**src/rtl/sram_arbiter_if.sv**
```systemverilog
// Bus bundle between the two SRAM requesters, the arbiter and the SRAM pins.
// The slave modport is the arbiter's view. The master modport is the requester/SRAM-model view.
interface sram_arbiter_if;
    localparam int unsigned AW = 20;
    localparam int unsigned DW = 16;

    logic          a_req;
    logic          a_we;
    logic [AW-1:0] a_addr;
    logic [DW-1:0] a_wdata;
    logic [1:0]    a_be;
    logic          a_ack;
    logic [DW-1:0] a_rdata;

    logic          b_req;
    logic          b_we;
    logic [AW-1:0] b_addr;
    logic [DW-1:0] b_wdata;
    logic [1:0]    b_be;
    logic          b_ack;
    logic [DW-1:0] b_rdata;

    logic [AW-1:0] sram_addr;
    logic [DW-1:0] sram_dq_in;
    logic [DW-1:0] sram_dq_out;
    logic          sram_dq_oe;
    logic          sram_ce_n;
    logic          sram_oe_n;
    logic          sram_we_n;
    logic          sram_ub_n;
    logic          sram_lb_n;
    logic          busy;

    modport slave (
        input  a_req, a_we, a_addr, a_wdata, a_be,
        input  b_req, b_we, b_addr, b_wdata, b_be,
        input  sram_dq_in,
        output a_ack, a_rdata, b_ack, b_rdata,
        output sram_addr, sram_dq_out, sram_dq_oe,
        output sram_ce_n, sram_oe_n, sram_we_n, sram_ub_n, sram_lb_n,
        output busy
    );

    modport master (
        output a_req, a_we, a_addr, a_wdata, a_be,
        output b_req, b_we, b_addr, b_wdata, b_be,
        output sram_dq_in,
        input  a_ack, a_rdata, b_ack, b_rdata,
        input  sram_addr, sram_dq_out, sram_dq_oe,
        input  sram_ce_n, sram_oe_n, sram_we_n, sram_ub_n, sram_lb_n,
        input  busy
    );
endinterface

```
**src/rtl/sram_arbiter.sv**
```systemverilog
// Round-robin arbiter sharing one asynchronous 16-bit SRAM between two requesters.
// All SRAM strobes and port outputs are registered. They are computed from the next state.
module sram_arbiter #(
    parameter int unsigned ACCESS_CYCLES = 2
) (
    input  logic            clk,
    input  logic            reset,
    sram_arbiter_if.slave   bus
);
    localparam int unsigned AW    = 20;
    localparam int unsigned DW    = 16;
    localparam int unsigned CNT_W = 4;

    typedef enum logic [1:0] {ST_IDLE, ST_ACCESS, ST_ACK} state_t;

    state_t           r_state,  w_state;
    logic             r_last_b, w_last_b;
    logic [CNT_W-1:0] r_cnt,    w_cnt;
    logic             r_we,     w_we;
    logic [1:0]       r_be,     w_be;
    logic [AW-1:0]    r_addr,   w_addr;
    logic [DW-1:0]    r_dq_out, w_dq_out;
    logic             r_dq_oe,  w_dq_oe;
    logic             r_ce_n,   w_ce_n;
    logic             r_oe_n,   w_oe_n;
    logic             r_we_n,   w_we_n;
    logic             r_ub_n,   w_ub_n;
    logic             r_lb_n,   w_lb_n;
    logic             r_a_ack,  w_a_ack;
    logic             r_b_ack,  w_b_ack;
    logic [DW-1:0]    r_a_rdata, w_a_rdata;
    logic [DW-1:0]    r_b_rdata, w_b_rdata;
    logic             r_busy,   w_busy;
    logic             w_grant;

    // Next state, latched operands and next-cycle strobe values
    always_comb begin
        w_state   = r_state;
        w_last_b  = r_last_b;
        w_cnt     = r_cnt;
        w_we      = r_we;
        w_be      = r_be;
        w_addr    = r_addr;
        w_dq_out  = r_dq_out;
        w_a_rdata = r_a_rdata;
        w_b_rdata = r_b_rdata;
        w_a_ack   = 1'b0;
        w_b_ack   = 1'b0;
        w_dq_oe   = 1'b0;
        w_ce_n    = 1'b1;
        w_oe_n    = 1'b1;
        w_we_n    = 1'b1;
        w_ub_n    = 1'b1;
        w_lb_n    = 1'b1;
        w_grant   = 1'b0;

        case (r_state)
            ST_IDLE: begin
                if (bus.a_req && (!bus.b_req || r_last_b)) begin
                    w_grant  = 1'b1;
                    w_last_b = 1'b0;
                    w_we     = bus.a_we;
                    w_be     = bus.a_be;
                    w_addr   = bus.a_addr;
                    w_dq_out = bus.a_we ? bus.a_wdata : r_dq_out;
                end else if (bus.b_req) begin
                    w_grant  = 1'b1;
                    w_last_b = 1'b1;
                    w_we     = bus.b_we;
                    w_be     = bus.b_be;
                    w_addr   = bus.b_addr;
                    w_dq_out = bus.b_we ? bus.b_wdata : r_dq_out;
                end
                if (w_grant) begin
                    w_cnt   = CNT_W'(ACCESS_CYCLES - 1);
                    w_state = ST_ACCESS;
                end
            end
            ST_ACCESS: begin
                if (r_cnt == '0) begin
                    w_state = ST_ACK;
                    w_dq_oe = r_we;
                    if (r_last_b) begin
                        w_b_ack = 1'b1;
                        if (!r_we) w_b_rdata = bus.sram_dq_in;
                    end else begin
                        w_a_ack = 1'b1;
                        if (!r_we) w_a_rdata = bus.sram_dq_in;
                    end
                end else begin
                    w_cnt = r_cnt - CNT_W'(1);
                end
            end
            ST_ACK:  w_state = ST_IDLE;
            default: w_state = ST_IDLE;
        endcase

        // Strobes follow the latched operands for every cycle spent in ACCESS
        if (w_state == ST_ACCESS) begin
            w_ce_n  = 1'b0;
            w_oe_n  = w_we;
            w_we_n  = ~w_we;
            w_ub_n  = ~w_be[1];
            w_lb_n  = ~w_be[0];
            w_dq_oe = w_we;
        end

        w_busy = (w_state != ST_IDLE);
    end

    always_ff @(posedge clk or posedge reset) begin
        if (reset) begin
            r_state   <= ST_IDLE;
            r_last_b  <= 1'b1;
            r_cnt     <= '0;
            r_we      <= 1'b0;
            r_be      <= '0;
            r_addr    <= '0;
            r_dq_out  <= '0;
            r_dq_oe   <= 1'b0;
            r_ce_n    <= 1'b1;
            r_oe_n    <= 1'b1;
            r_we_n    <= 1'b1;
            r_ub_n    <= 1'b1;
            r_lb_n    <= 1'b1;
            r_a_ack   <= 1'b0;
            r_b_ack   <= 1'b0;
            r_a_rdata <= '0;
            r_b_rdata <= '0;
            r_busy    <= 1'b0;
        end else begin
            r_state   <= w_state;
            r_last_b  <= w_last_b;
            r_cnt     <= w_cnt;
            r_we      <= w_we;
            r_be      <= w_be;
            r_addr    <= w_addr;
            r_dq_out  <= w_dq_out;
            r_dq_oe   <= w_dq_oe;
            r_ce_n    <= w_ce_n;
            r_oe_n    <= w_oe_n;
            r_we_n    <= w_we_n;
            r_ub_n    <= w_ub_n;
            r_lb_n    <= w_lb_n;
            r_a_ack   <= w_a_ack;
            r_b_ack   <= w_b_ack;
            r_a_rdata <= w_a_rdata;
            r_b_rdata <= w_b_rdata;
            r_busy    <= w_busy;
        end
    end

    assign bus.a_ack       = r_a_ack;
    assign bus.b_ack       = r_b_ack;
    assign bus.a_rdata     = r_a_rdata;
    assign bus.b_rdata     = r_b_rdata;
    assign bus.sram_addr   = r_addr;
    assign bus.sram_dq_out = r_dq_out;
    assign bus.sram_dq_oe  = r_dq_oe;
    assign bus.sram_ce_n   = r_ce_n;
    assign bus.sram_oe_n   = r_oe_n;
    assign bus.sram_we_n   = r_we_n;
    assign bus.sram_ub_n   = r_ub_n;
    assign bus.sram_lb_n   = r_lb_n;
    assign bus.busy        = r_busy;
endmodule

```
**src/flat_wrapper.sv**
```systemverilog
// flat-port wrapper written by rule: the top's interface ports become plain ports
module sram_arbiter_flat 
#(
    parameter int unsigned ACCESS_CYCLES = 2
)
  (clk, reset, bus_a_req, bus_a_we, bus_a_addr, bus_a_wdata, bus_a_be, bus_b_req, bus_b_we, bus_b_addr, bus_b_wdata, bus_b_be, bus_sram_dq_in, bus_a_ack, bus_a_rdata, bus_b_ack, bus_b_rdata, bus_sram_addr, bus_sram_dq_out, bus_sram_dq_oe, bus_sram_ce_n, bus_sram_oe_n, bus_sram_we_n, bus_sram_ub_n, bus_sram_lb_n, bus_busy);
  sram_arbiter_if bus_i ();
  input  logic clk;
  input  logic reset;
  input wire logic [$bits(bus_i.a_req)-1:0] bus_a_req;
  input wire logic [$bits(bus_i.a_we)-1:0] bus_a_we;
  input wire logic [$bits(bus_i.a_addr)-1:0] bus_a_addr;
  input wire logic [$bits(bus_i.a_wdata)-1:0] bus_a_wdata;
  input wire logic [$bits(bus_i.a_be)-1:0] bus_a_be;
  input wire logic [$bits(bus_i.b_req)-1:0] bus_b_req;
  input wire logic [$bits(bus_i.b_we)-1:0] bus_b_we;
  input wire logic [$bits(bus_i.b_addr)-1:0] bus_b_addr;
  input wire logic [$bits(bus_i.b_wdata)-1:0] bus_b_wdata;
  input wire logic [$bits(bus_i.b_be)-1:0] bus_b_be;
  input wire logic [$bits(bus_i.sram_dq_in)-1:0] bus_sram_dq_in;
  output wire logic [$bits(bus_i.a_ack)-1:0] bus_a_ack;
  output wire logic [$bits(bus_i.a_rdata)-1:0] bus_a_rdata;
  output wire logic [$bits(bus_i.b_ack)-1:0] bus_b_ack;
  output wire logic [$bits(bus_i.b_rdata)-1:0] bus_b_rdata;
  output wire logic [$bits(bus_i.sram_addr)-1:0] bus_sram_addr;
  output wire logic [$bits(bus_i.sram_dq_out)-1:0] bus_sram_dq_out;
  output wire logic [$bits(bus_i.sram_dq_oe)-1:0] bus_sram_dq_oe;
  output wire logic [$bits(bus_i.sram_ce_n)-1:0] bus_sram_ce_n;
  output wire logic [$bits(bus_i.sram_oe_n)-1:0] bus_sram_oe_n;
  output wire logic [$bits(bus_i.sram_we_n)-1:0] bus_sram_we_n;
  output wire logic [$bits(bus_i.sram_ub_n)-1:0] bus_sram_ub_n;
  output wire logic [$bits(bus_i.sram_lb_n)-1:0] bus_sram_lb_n;
  output wire logic [$bits(bus_i.busy)-1:0] bus_busy;
  assign bus_i.a_req = bus_a_req;
  assign bus_i.a_we = bus_a_we;
  assign bus_i.a_addr = bus_a_addr;
  assign bus_i.a_wdata = bus_a_wdata;
  assign bus_i.a_be = bus_a_be;
  assign bus_i.b_req = bus_b_req;
  assign bus_i.b_we = bus_b_we;
  assign bus_i.b_addr = bus_b_addr;
  assign bus_i.b_wdata = bus_b_wdata;
  assign bus_i.b_be = bus_b_be;
  assign bus_i.sram_dq_in = bus_sram_dq_in;
  assign bus_a_ack = bus_i.a_ack;
  assign bus_a_rdata = bus_i.a_rdata;
  assign bus_b_ack = bus_i.b_ack;
  assign bus_b_rdata = bus_i.b_rdata;
  assign bus_sram_addr = bus_i.sram_addr;
  assign bus_sram_dq_out = bus_i.sram_dq_out;
  assign bus_sram_dq_oe = bus_i.sram_dq_oe;
  assign bus_sram_ce_n = bus_i.sram_ce_n;
  assign bus_sram_oe_n = bus_i.sram_oe_n;
  assign bus_sram_we_n = bus_i.sram_we_n;
  assign bus_sram_ub_n = bus_i.sram_ub_n;
  assign bus_sram_lb_n = bus_i.sram_lb_n;
  assign bus_busy = bus_i.busy;
  sram_arbiter #(.ACCESS_CYCLES(ACCESS_CYCLES)) u_core (.clk(clk), .reset(reset), .bus(bus_i));
endmodule
```
**config.mk**
```make
export PLATFORM = asap7
export DESIGN_NAME = sram_arbiter_flat
export DESIGN_NICKNAME = d
export VERILOG_FILES = /design/src/rtl/sram_arbiter_if.sv /design/src/rtl/sram_arbiter.sv /design/src/flat_wrapper.sv
export SDC_FILE = /design/constraint.sdc
export NUM_CORES = 1
export LEC_CHECK = 0
export BUFFER_PORTS_ARGS = -buffer_cell BUFx2_ASAP7_75t_R
export CORE_MARGIN = 1.2
export CORE_UTILIZATION = 56
export CORNER = BC
export DETAILED_ROUTE_END_ITERATION = 10
export MAX_ROUTING_LAYER = M5
export PLACE_DENSITY = 0.94
export SYNTH_ARGS = -nofsm -noshare
export SYNTH_HDL_FRONTEND = slang
export SYNTH_SLANG_ARGS = --single-unit
export TNS_END_PERCENT = 5
```
**constraint.sdc**
```tcl
# times in ps, capacitances in fF
create_clock -name clk -period 430 [get_ports clk]
set_clock_uncertainty 15 [all_clocks]
set_input_delay 21.5 -clock clk [delete_from_list [all_inputs] [get_ports clk]]
set_output_delay 21.5 -clock clk [all_outputs]
set_load 1 [all_outputs]
```
==> Yosys cells after proc, flatten, opt, wreduce, memory -nomap -nowiden <==
Cells that the tools add are included.
{ "totals": {"ff_bits": 87, "input_bits": 98} }
{ "op_classes": {"n_bitwise": 5, "addsub": 1, "eq_ne": 5, "mux": 37, "reduce_logical": 14} }
{ "ops": {"columns": ["operator", "n"], "rows": [
  ["16-bit 2-to-1 mux", 4],
  ["20-bit 2-to-1 mux", 2],
  ["1-bit 2-to-1 mux", 22],
  ["4-bit AND reduction", 3],
  ["2-bit 2-to-1 mux", 5],
  ["4-bit 2-to-1 mux", 2],
  ["4-bit case mux with 2 select lines", 1],
  ["2-bit nonzero test", 4],
  ["2-bit != test (second input constant)", 3],
  ["1-bit NOT", 5],
  ["2-bit by 1-bit == test with 1-bit output (second input constant)", 2],
  ["4-bit zero test", 1],
  ["2-bit case mux with 2 select lines", 1],
  ["4-bit by 1-bit subtractor with 4-bit output (second input constant)", 1],
  ["3-bit AND reduction", 1],
  ["2-bit zero test", 1],
  ["2-bit AND reduction", 1],
  ["1-bit logical AND", 1],
  ["1-bit zero test", 1],
  ["1-bit logical OR", 1]
]} }

==> Depth between registers and ports, before layout <==
Gate-level depths: netlist of run 1.
{ "depth": {"depth_word": 9, "depth_mapped": 7, "depth_no_buf": 5} }

==> Worst setup path after synthesis of run 1 <==
OpenSTA, ideal clock, no wires.
{ "synth_path": {"kind": "reg2reg", "startpoint": "reg u_core.r_cnt[0]", "endpoint": "reg u_core.r_a_rdata[0], in the netlist u_core.bus.a_rdata[0]", "setup_slack_ps": 230.6, "path_stages_with_launch": 7, "arrival_time_ps": 169.8, "period_less_slack_ps": 199.4, "setup_ps": 14.6, "cell_sequence": "DFFASRHQNx1 -> BUFx6f -> AND4x2 -> AND5x2 -> BUFx6f -> OR2x2 -> OA21x2"} }
{ "synth_between": {"elab_chain_cells": 2} }
{ "synth_rtl": {"columns": ["element", "line_no", "text"], "rows": [
  ["start: declaration", "sram_arbiter.sv:18", "logic [CNT_W-1:0] r_cnt, w_cnt;"],
  ["start signal: assignment", "sram_arbiter.sv:134", "r_cnt <= w_cnt;"],
  ["4-bit zero test", "sram_arbiter.sv:80", "if (r_cnt == '0) begin"],
  ["4-bit AND reduction (no source line)", null, null],
  ["end signal: assignment", "sram_arbiter.sv:147", "r_a_rdata <= w_a_rdata;"],
  ["end: declaration", "sram_arbiter.sv:31", "logic [DW-1:0] r_a_rdata, w_a_rdata;"]
]} }
Every way passes these cells.
A chain may end at the register's enable or synchronous reset.

==> Final worst setup path of run 1 <==
{ "layout_path": {"startpoint": "reg u_core.r_last_b", "endpoint": "reg u_core.r_dq_out[0], in the netlist u_core.bus.sram_dq_out[0]"} }
{ "layout_between": {"elab_chain_cells": 4, "elab_cells_between_ends": 7, "classes_between": "eq/ne: 1; mux: 1; reduce/logical: 5"} }
{ "layout_rtl": {"columns": ["element", "line_no", "text"], "rows": [
  ["start: declaration", "sram_arbiter.sv:17", "logic r_last_b, w_last_b;"],
  ["start signal: assignment", "sram_arbiter.sv:133", "r_last_b <= w_last_b;"],
  ["1-bit logical OR (*)", "sram_arbiter.sv:59", "if (bus.a_req && (!bus.b_req || r_last_b)) begin"],
  ["1-bit logical AND (*)", "sram_arbiter.sv:59", null],
  ["2-bit != test (no source line) / 2-bit nonzero test (equally long branches)", null, null],
  ["4-bit AND reduction (no source line)", null, null],
  ["end signal: assignment", "sram_arbiter.sv:138", "r_dq_out <= w_dq_out;"],
  ["end: declaration", "sram_arbiter.sv:22", "logic [DW-1:0] r_dq_out, w_dq_out;"]
]} }
Every way passes the cells marked *; elsewhere a longest branch is shown, timed or not.

==> results of run 1 <==
through the flow:
stage | std cells | utilization (%)
6_report | 991 | 88.25
4_1_cts | 937 | 84.76
5_1_grt | 991 | 88.25
3_3_place_gp | 762 | 72.70
3_5_place_dp | 763 | 72.93
2_1_floorplan | 531 | -
worst max-delay path: cells and delay by family, from the launching register on:
family | cells | cell delay (ps)
flip-flops | 1 | 58
AO/OA/AOI/OAI | 2 | 32
AND/OR/NAND/NOR | 2 | 164
buffers and inverters | 2 | 37
registers in the layout (all words and copies together) (netlist names), 2 cells and up:
name / cells
u_core.bus.b_rdata: 16
u_core.r_cnt: 4
u_core.r_state: 2
u_core.bus.sram_addr: 20
u_core.bus.sram_dq_out: 16
u_core.r_be: 2
u_core.bus.a_rdata: 16
area by class of cell:
type	instances	area, sq um	share of cell area (%)
Timing Repair Buffer	390	28.66	28.85
Sequential cell	87	32.98	33.19
Tie cell	87	3.805	3.830
Clock buffer	14	1.648	1.658
Clock inverter	2	0.1458	0.1467
Tap cell	78	2.274	2.289
Inverter	91	4.010	4.035
Multi-Input combinational cell	242	25.84	26.00
cells by family (layout without fill, tap and decap cells):
family / Yosys count / count (layout) / synth area share [%]
AO/OA/AOI/OAI: 122 / 122 / 22.42
buffers and inverters: 115 / 497 / 9.505
flip-flops: 87 / 87 / 50.71
other: 1 / 87 / 0.06725
AND/OR/NAND/NOR: 120 / 120 / 17.31
what timing repair did:
action                     in CTS  in global routing
hold endpoints to repair       79                 38
hold buffers                  158                 54
setup endpoints to repair       0                  0
power by group:
part	switching [mW]	total, mW	leakage [nW]	internal (mW)
clock	0.106	0.201	1.40	0.0949
sequential	0.105	0.628	10.3	0.523
combinational	0.445	0.998	36.7	0.553
cell usage after synthesis, types with 5 or more instances:
cell type,instances
AOI211x1,16
AND2x2,20
AND3x1,24
OA21x2,56
NAND2x1,25
AO21x1,21
INVx1,90
OR2x2,35
BUFx6f,5
OAI22x1,18
BUFx2,16
DFFASRHQNx1,87
layer usage:
| layer | GRT usage [%] | vias to the layer above | share of wire (%) |
|---|---|---|---|
| M7 | - | - | 0 |
| M6 | - | 0 | 0 |
| M5 | 4.264 | 0 | 5.8 |
| M4 | 4.122 | 130 | 14 |
| M3 | 27.92 | 769 | 53 |
| M2 | 26.61 | 3367 | 28 |
| M1 | - | 2272 | - |
final timing paths:
kind,to,from,cells past startpoint,slack (ps)
max,u_core.bus.sram_dq_out[0]$_DFFE_PP0P_,u_core.r_last_b$_DFFE_PP1P_,6,107
min,u_core.r_be[0]$_DFF_PP0_,bus_b_be[0],5,2
max reg2reg,u_core.bus.sram_dq_out[0]$_DFFE_PP0P_,u_core.r_last_b$_DFFE_PP1P_,6,107
min reg2reg,u_core.r_cnt[2]$_DFFE_PP0P_,u_core.r_cnt[2]$_DFFE_PP0P_,1,32
max in group asynchronous,u_core.bus.b_rdata[6]$_DFFE_PP0P_,reset,4,294
min in group asynchronous,u_core.bus.a_rdata[15]$_DFFE_PP0P_,reset,3,11
==> results.json, run 1 <==
{
  "irDropWorstVdd_mv": 10.37,
  "cp_common_cell": "BUFx2",
  "timing.final.ws_setup_ps": 107.2,
  "drt_iter0_drc": 172,
  "wl_m2_um": 610,
  "port_buffers": 174,
  "ios": 175,
  "drt_pass1_iterations": 4,
  "ys_types": 28,
  "grt_pass1_vias": 5879,
  "p_total_mw": 1.827,
  "synth_area_sq_um": 65.04,
  "drv_slew": 0,
  "post_drt_wl_per_cell_um": 2.200,
  "layout_commonest_cell": "BUFx2",
  "power.leakage_nw": 48.43,
  "start_kind": "flop",
  "m4_length_um": 295,
  "dpl-instance-area_sq_um": 82.11,
  "postCtsSetupBuffers": 0,
  "syn_avg_cell_area_sq_um": 0.1462,
  "setup_viol": 0,
  "rsz0062_at_grt": "no",
  "final_cell_mix": "388 x BUFx2, 89 x INVx1, 87 x DFFASRHQNx1, 87 x TIEHIx1, 56 x OA21x2",
  "ant_nets": 0,
  "hpwl_um": 1117,
  "status": "completed",
  "grt_usage_pct": 16.83,
  "synth_top_area_share_pct": 50.71,
  "numCtsBuffers": 9,
  "hold_path_class": "in -> reg",
  "end_kind": "flop",
  "fillers": 351,
  "grt_max_degree": 54,
  "fmax_ghz": 3.098,
  "critPathSlowestCell": "NAND3x1",
  "worstPathArrival_ps": 342,
  "cp_cell_sequence": "NAND2x1, NAND3x1, OAI22x1, BUFx2, AOI211x1, BUFx2",
  "fin_crit_ps": 322.8,
  "syn_inst": 445,
  "netlist_top_cells_area": "DFFASRHQNx1 51%, OA21x2 8.8%, INVx1 6.1%",
  "drive_gt1_share_pct": 57.83,
  "worst_slew_pin_slew_ps": 178.2,
  "fp.dieH_um": 13.18,
  "cts_buffer_depth": 2,
  "synthArstFlopShare_pct": 100.0,
  "ys_warn_count": 1,
  "dieArea_sq_um": 173.6,
  "gp_congestion": 0.5637,
  "core_sq_um": 112.6,
  "wl_um": 2180,
  "diodes": 0,
  "post-synth-top-area-cell": "DFFASRHQNx1",
  "worst-path-max-fanout": 25,
  "post_cts_resized": 0,
  "clk_latency_ps": 48,
  "synthFlopType": "DFFASRHQNx1",
  "yosysSeqAreaShare_pct": 50.71,
  "htreeDepth": 3,
  "post-route-period-util_pct": 75.08,
  "root_buffer": "BUFx4",
  "rows": 39,
  "die_w_um": 13.18,
  "p_per_area_mw_per_mm2": 18380,
  "tns_ps": 0,
  "final_cell_area_sq_um": 99.36,
  "clk_pin_slew_ps": 20,
  "maxCapViolations": 0,
  "crit_required_ps": 450,
  "fin_nets": 1006,
  "cts.sinks": 87,
  "whs_ps": 1.889,
  "cts_tree": "built",
  "m3WireLength_um": 1147,
  "viasPerCell": 6.597,
  "pre_cts_ws_ps": 153.3,
  "routed-via-count": 6538,
  "crit_type": "reg -> reg",
  "overflow": 0,
  "slew-limit-headroom_pct": 44.30,
  "synth-seq-cells": 87,
  "hold_violations": 0,
  "grt_pass1_wl_um": 2952,
  "slowest_delay_ps": 110,
  "drcViolationCount": 0,
  "start_util_pct": 57.77,
  "area_growth_pct": 52.77
}
Note: power is estimated with default switching activity, not from simulation.
==> run 2, diff against run 1 <==
Settings changed: CORE_UTILIZATION 56 to 52, PLACE_DENSITY 0.94 to 0.88.
Clock period 430 ps to 320 ps, I/O delays scaled along.
==> run 2 against run 1 <==
- clock-buffer cell count stayed put
- maximum frequency is 17% higher
- clock power is 27% higher
- global-route usage is 1.7 points lower
- hold slack worse by 0.68 ps
- cell count is 2.2% higher
- largest cell class unchanged
- total power is 35% higher
- flip-flop and latch count stayed put
- routed wire length is 8.1% lower
- non-clock buffer count is 22 higher
==> results.json, run 2 (synthesized netlist as in run 1, its figures left out) <==
{
  "status": "completed",
  "setup_viol": 0,
  "fillers": 446,
  "routed-via-count": 6436,
  "largest_register_ffs": 20,
  "wl_um": 2003,
  "core_sq_um": 120.1,
  "path_depth": 6,
  "drv_slew": 0,
  "hold_violations": 0,
  "final_cell_mix": "406 x BUFx2, 89 x INVx1, 87 x DFFASRHQNx1, 87 x TIEHIx1, 56 x OA21x2",
  "post-route-period-util_pct": 86.08,
  "port_buffers": 174,
  "grt_max_degree": 50,
  "maxCapViolations": 0,
  "cp_cell_sequence": "AND2x2, OAI21x1, BUFx3, NAND2x1, OA21x2, BUFx2",
  "fp.dieH_um": 13.58,
  "htreeDepth": 3,
  "worstPathArrival_ps": 295,
  "viasPerCell": 6.353,
  "irDropWorstVdd_mv": 13.00,
  "r2r_end": "u_core.bus.sram_addr[1]$_DFFE_PP0P_",
  "min_path_cells": 5,
  "pre_cts_ws_ps": 68.08,
  "fin_nets": 1028,
  "busiest_layer": "M2",
  "rows": 40,
  "grt_pass1_vias": 5710,
  "hold_path_class": "in -> reg",
  "grt_usage_pct": 15.15,
  "post_cts_resized": 0,
  "drt_iter0_drc": 137,
  "layout_commonest_cell": "BUFx2",
  "worst_slew_pin_slew_ps": 159.7,
  "clk_pin_slew_ps": 19,
  "root_buffer": "BUFx4",
  "crit_family": "flip-flops",
  "rsz0062_at_grt": "no",
  "critPathSlowestCell": "DFFASRHQNx1",
  "die_w_um": 13.58,
  "diodes": 0,
  "end_kind": "flop",
  "crit_type": "reg -> reg",
  "slew-limit-headroom_pct": 50.10,
  "dieArea_sq_um": 184.5,
  "hpwl_um": 1150,
  "power.leakage_nw": 49.56,
  "clk_latency_ps": 47,
  "path_buf_inv": 2,
  "cts_buffer_depth": 2,
  "gr-usage-m3_pct": 24.37,
  "numCtsBuffers": 9,
  "worst-path-max-fanout": 26,
  "reg2reg_depth": 6,
  "tns_ps": 0,
  "gp_congestion": 0.6094,
  "drive_gt1_share_pct": 58.74,
  "ios": 175,
  "fin_crit_ps": 275.5,
  "post_drt_wl_per_cell_um": 1.977,
  "cts_tree": "built",
  "r2r_start": "u_core.r_state[1]$_DFF_PP0_",
  "fmax_ghz": 3.630,
  "regToRegSetupSlack_ps": 45,
  "start_util_pct": 54.14,
  "area_growth_pct": 55.19,
  "ant_nets": 0,
  "start_kind": "flop",
  "timing.final.ws_setup_ps": 44.53,
  "m2_usage_pct": 24.48,
  "min_to": "u_core.bus.sram_addr[4]$_DFFE_PP0P_",
  "crit_required_ps": 339,
  "drcViolationCount": 0,
  "worstHoldStart": "bus_a_addr[4]",
  "overflow": 0,
  "slowest_delay_ps": 71,
  "grt_use_m4_pct": 3.892,
  "drt_pass1_iterations": 5,
  "grt_pass1_wl_um": 2744,
  "cts.sinks": 87,
  "p_per_area_mw_per_mm2": 24410
}
run 2: how the worst max path moves through the flow:
stage / from / to / slack (ps)
after CTS: u_core.r_state[1]$_DFF_PP0_ / u_core.bus.sram_addr[1]$_DFFE_PP0P_ / 53
after global routing: u_core.r_state[1]$_DFF_PP0_ / u_core.bus.sram_addr[1]$_DFFE_PP0P_ / 38
after detailed placement: u_core.r_state[1]$_DFF_PP0_ / u_core.bus.sram_addr[13]$_DFFE_PP0P_ / 68
after floorplan: reset / u_core.bus.sram_ce_n$_DFF_PP1_ / 55
after global placement: u_core.r_state[1]$_DFF_PP0_ / u_core.bus.sram_addr[15]$_DFFE_PP0P_ / 72
final: u_core.r_state[1]$_DFF_PP0_ / u_core.bus.sram_addr[1]$_DFFE_PP0P_ / 45
run 2: area by class of cell:
class                   instances  area, sq um  share of cell area, %
multi-input cells             242        25.84                  25.60
inverters                      91        4.010                  3.972
clock buffers                  14        1.648                  1.632
repair buffers                412        30.33                  30.04
tie cells                      87        3.805                  3.770
well taps                      80        2.333                  2.311
flip-flops and latches         87        32.98                  32.67
run 2: power by group:
group	switching, mW	internal (mW)
Sequential	0.134	0.703
Clock	0.131	0.124
Combinational	0.593	0.778
Total	0.858	1.61
run 2: metal layers:
metal | vias to the layer above | wire, um
M3 | 648 | 1055
M7 | - | 0
M1 | 2314 | -
M4 | 109 | 271
M5 | 0 | 103
M2 | 3365 | 573
M6 | 0 | 0
run 2: through the flow:
step                util (%)  area, sq um  power (mW)  std cells  hold WS, ps
floorplan                  -        68.80       1.673        531        3.805
global placement       68.47        82.26       1.938        768        17.15
detailed placement     68.69        82.52       1.963        769        17.10
CTS                    79.71        95.76       2.374        942       -20.70
global route           84.02        100.9       2.538       1013       0.2451
finish                 84.02        100.9       2.463       1013        1.212
run 2: worst min-delay path, delay by kind of cell:
family | cells | cell delay [ps]
compound gates | 2 | 28
buf+inv | 2 | 23
simple gates | 1 | 11
run 2: what timing repair did:
item / 4_1_cts / 5_1_grt
hold buffers: 159 / 71
setup buffers: 0 / 0
setup endpoints to repair: 0 / 0
endpoints found under the hold margin: 118 / 63
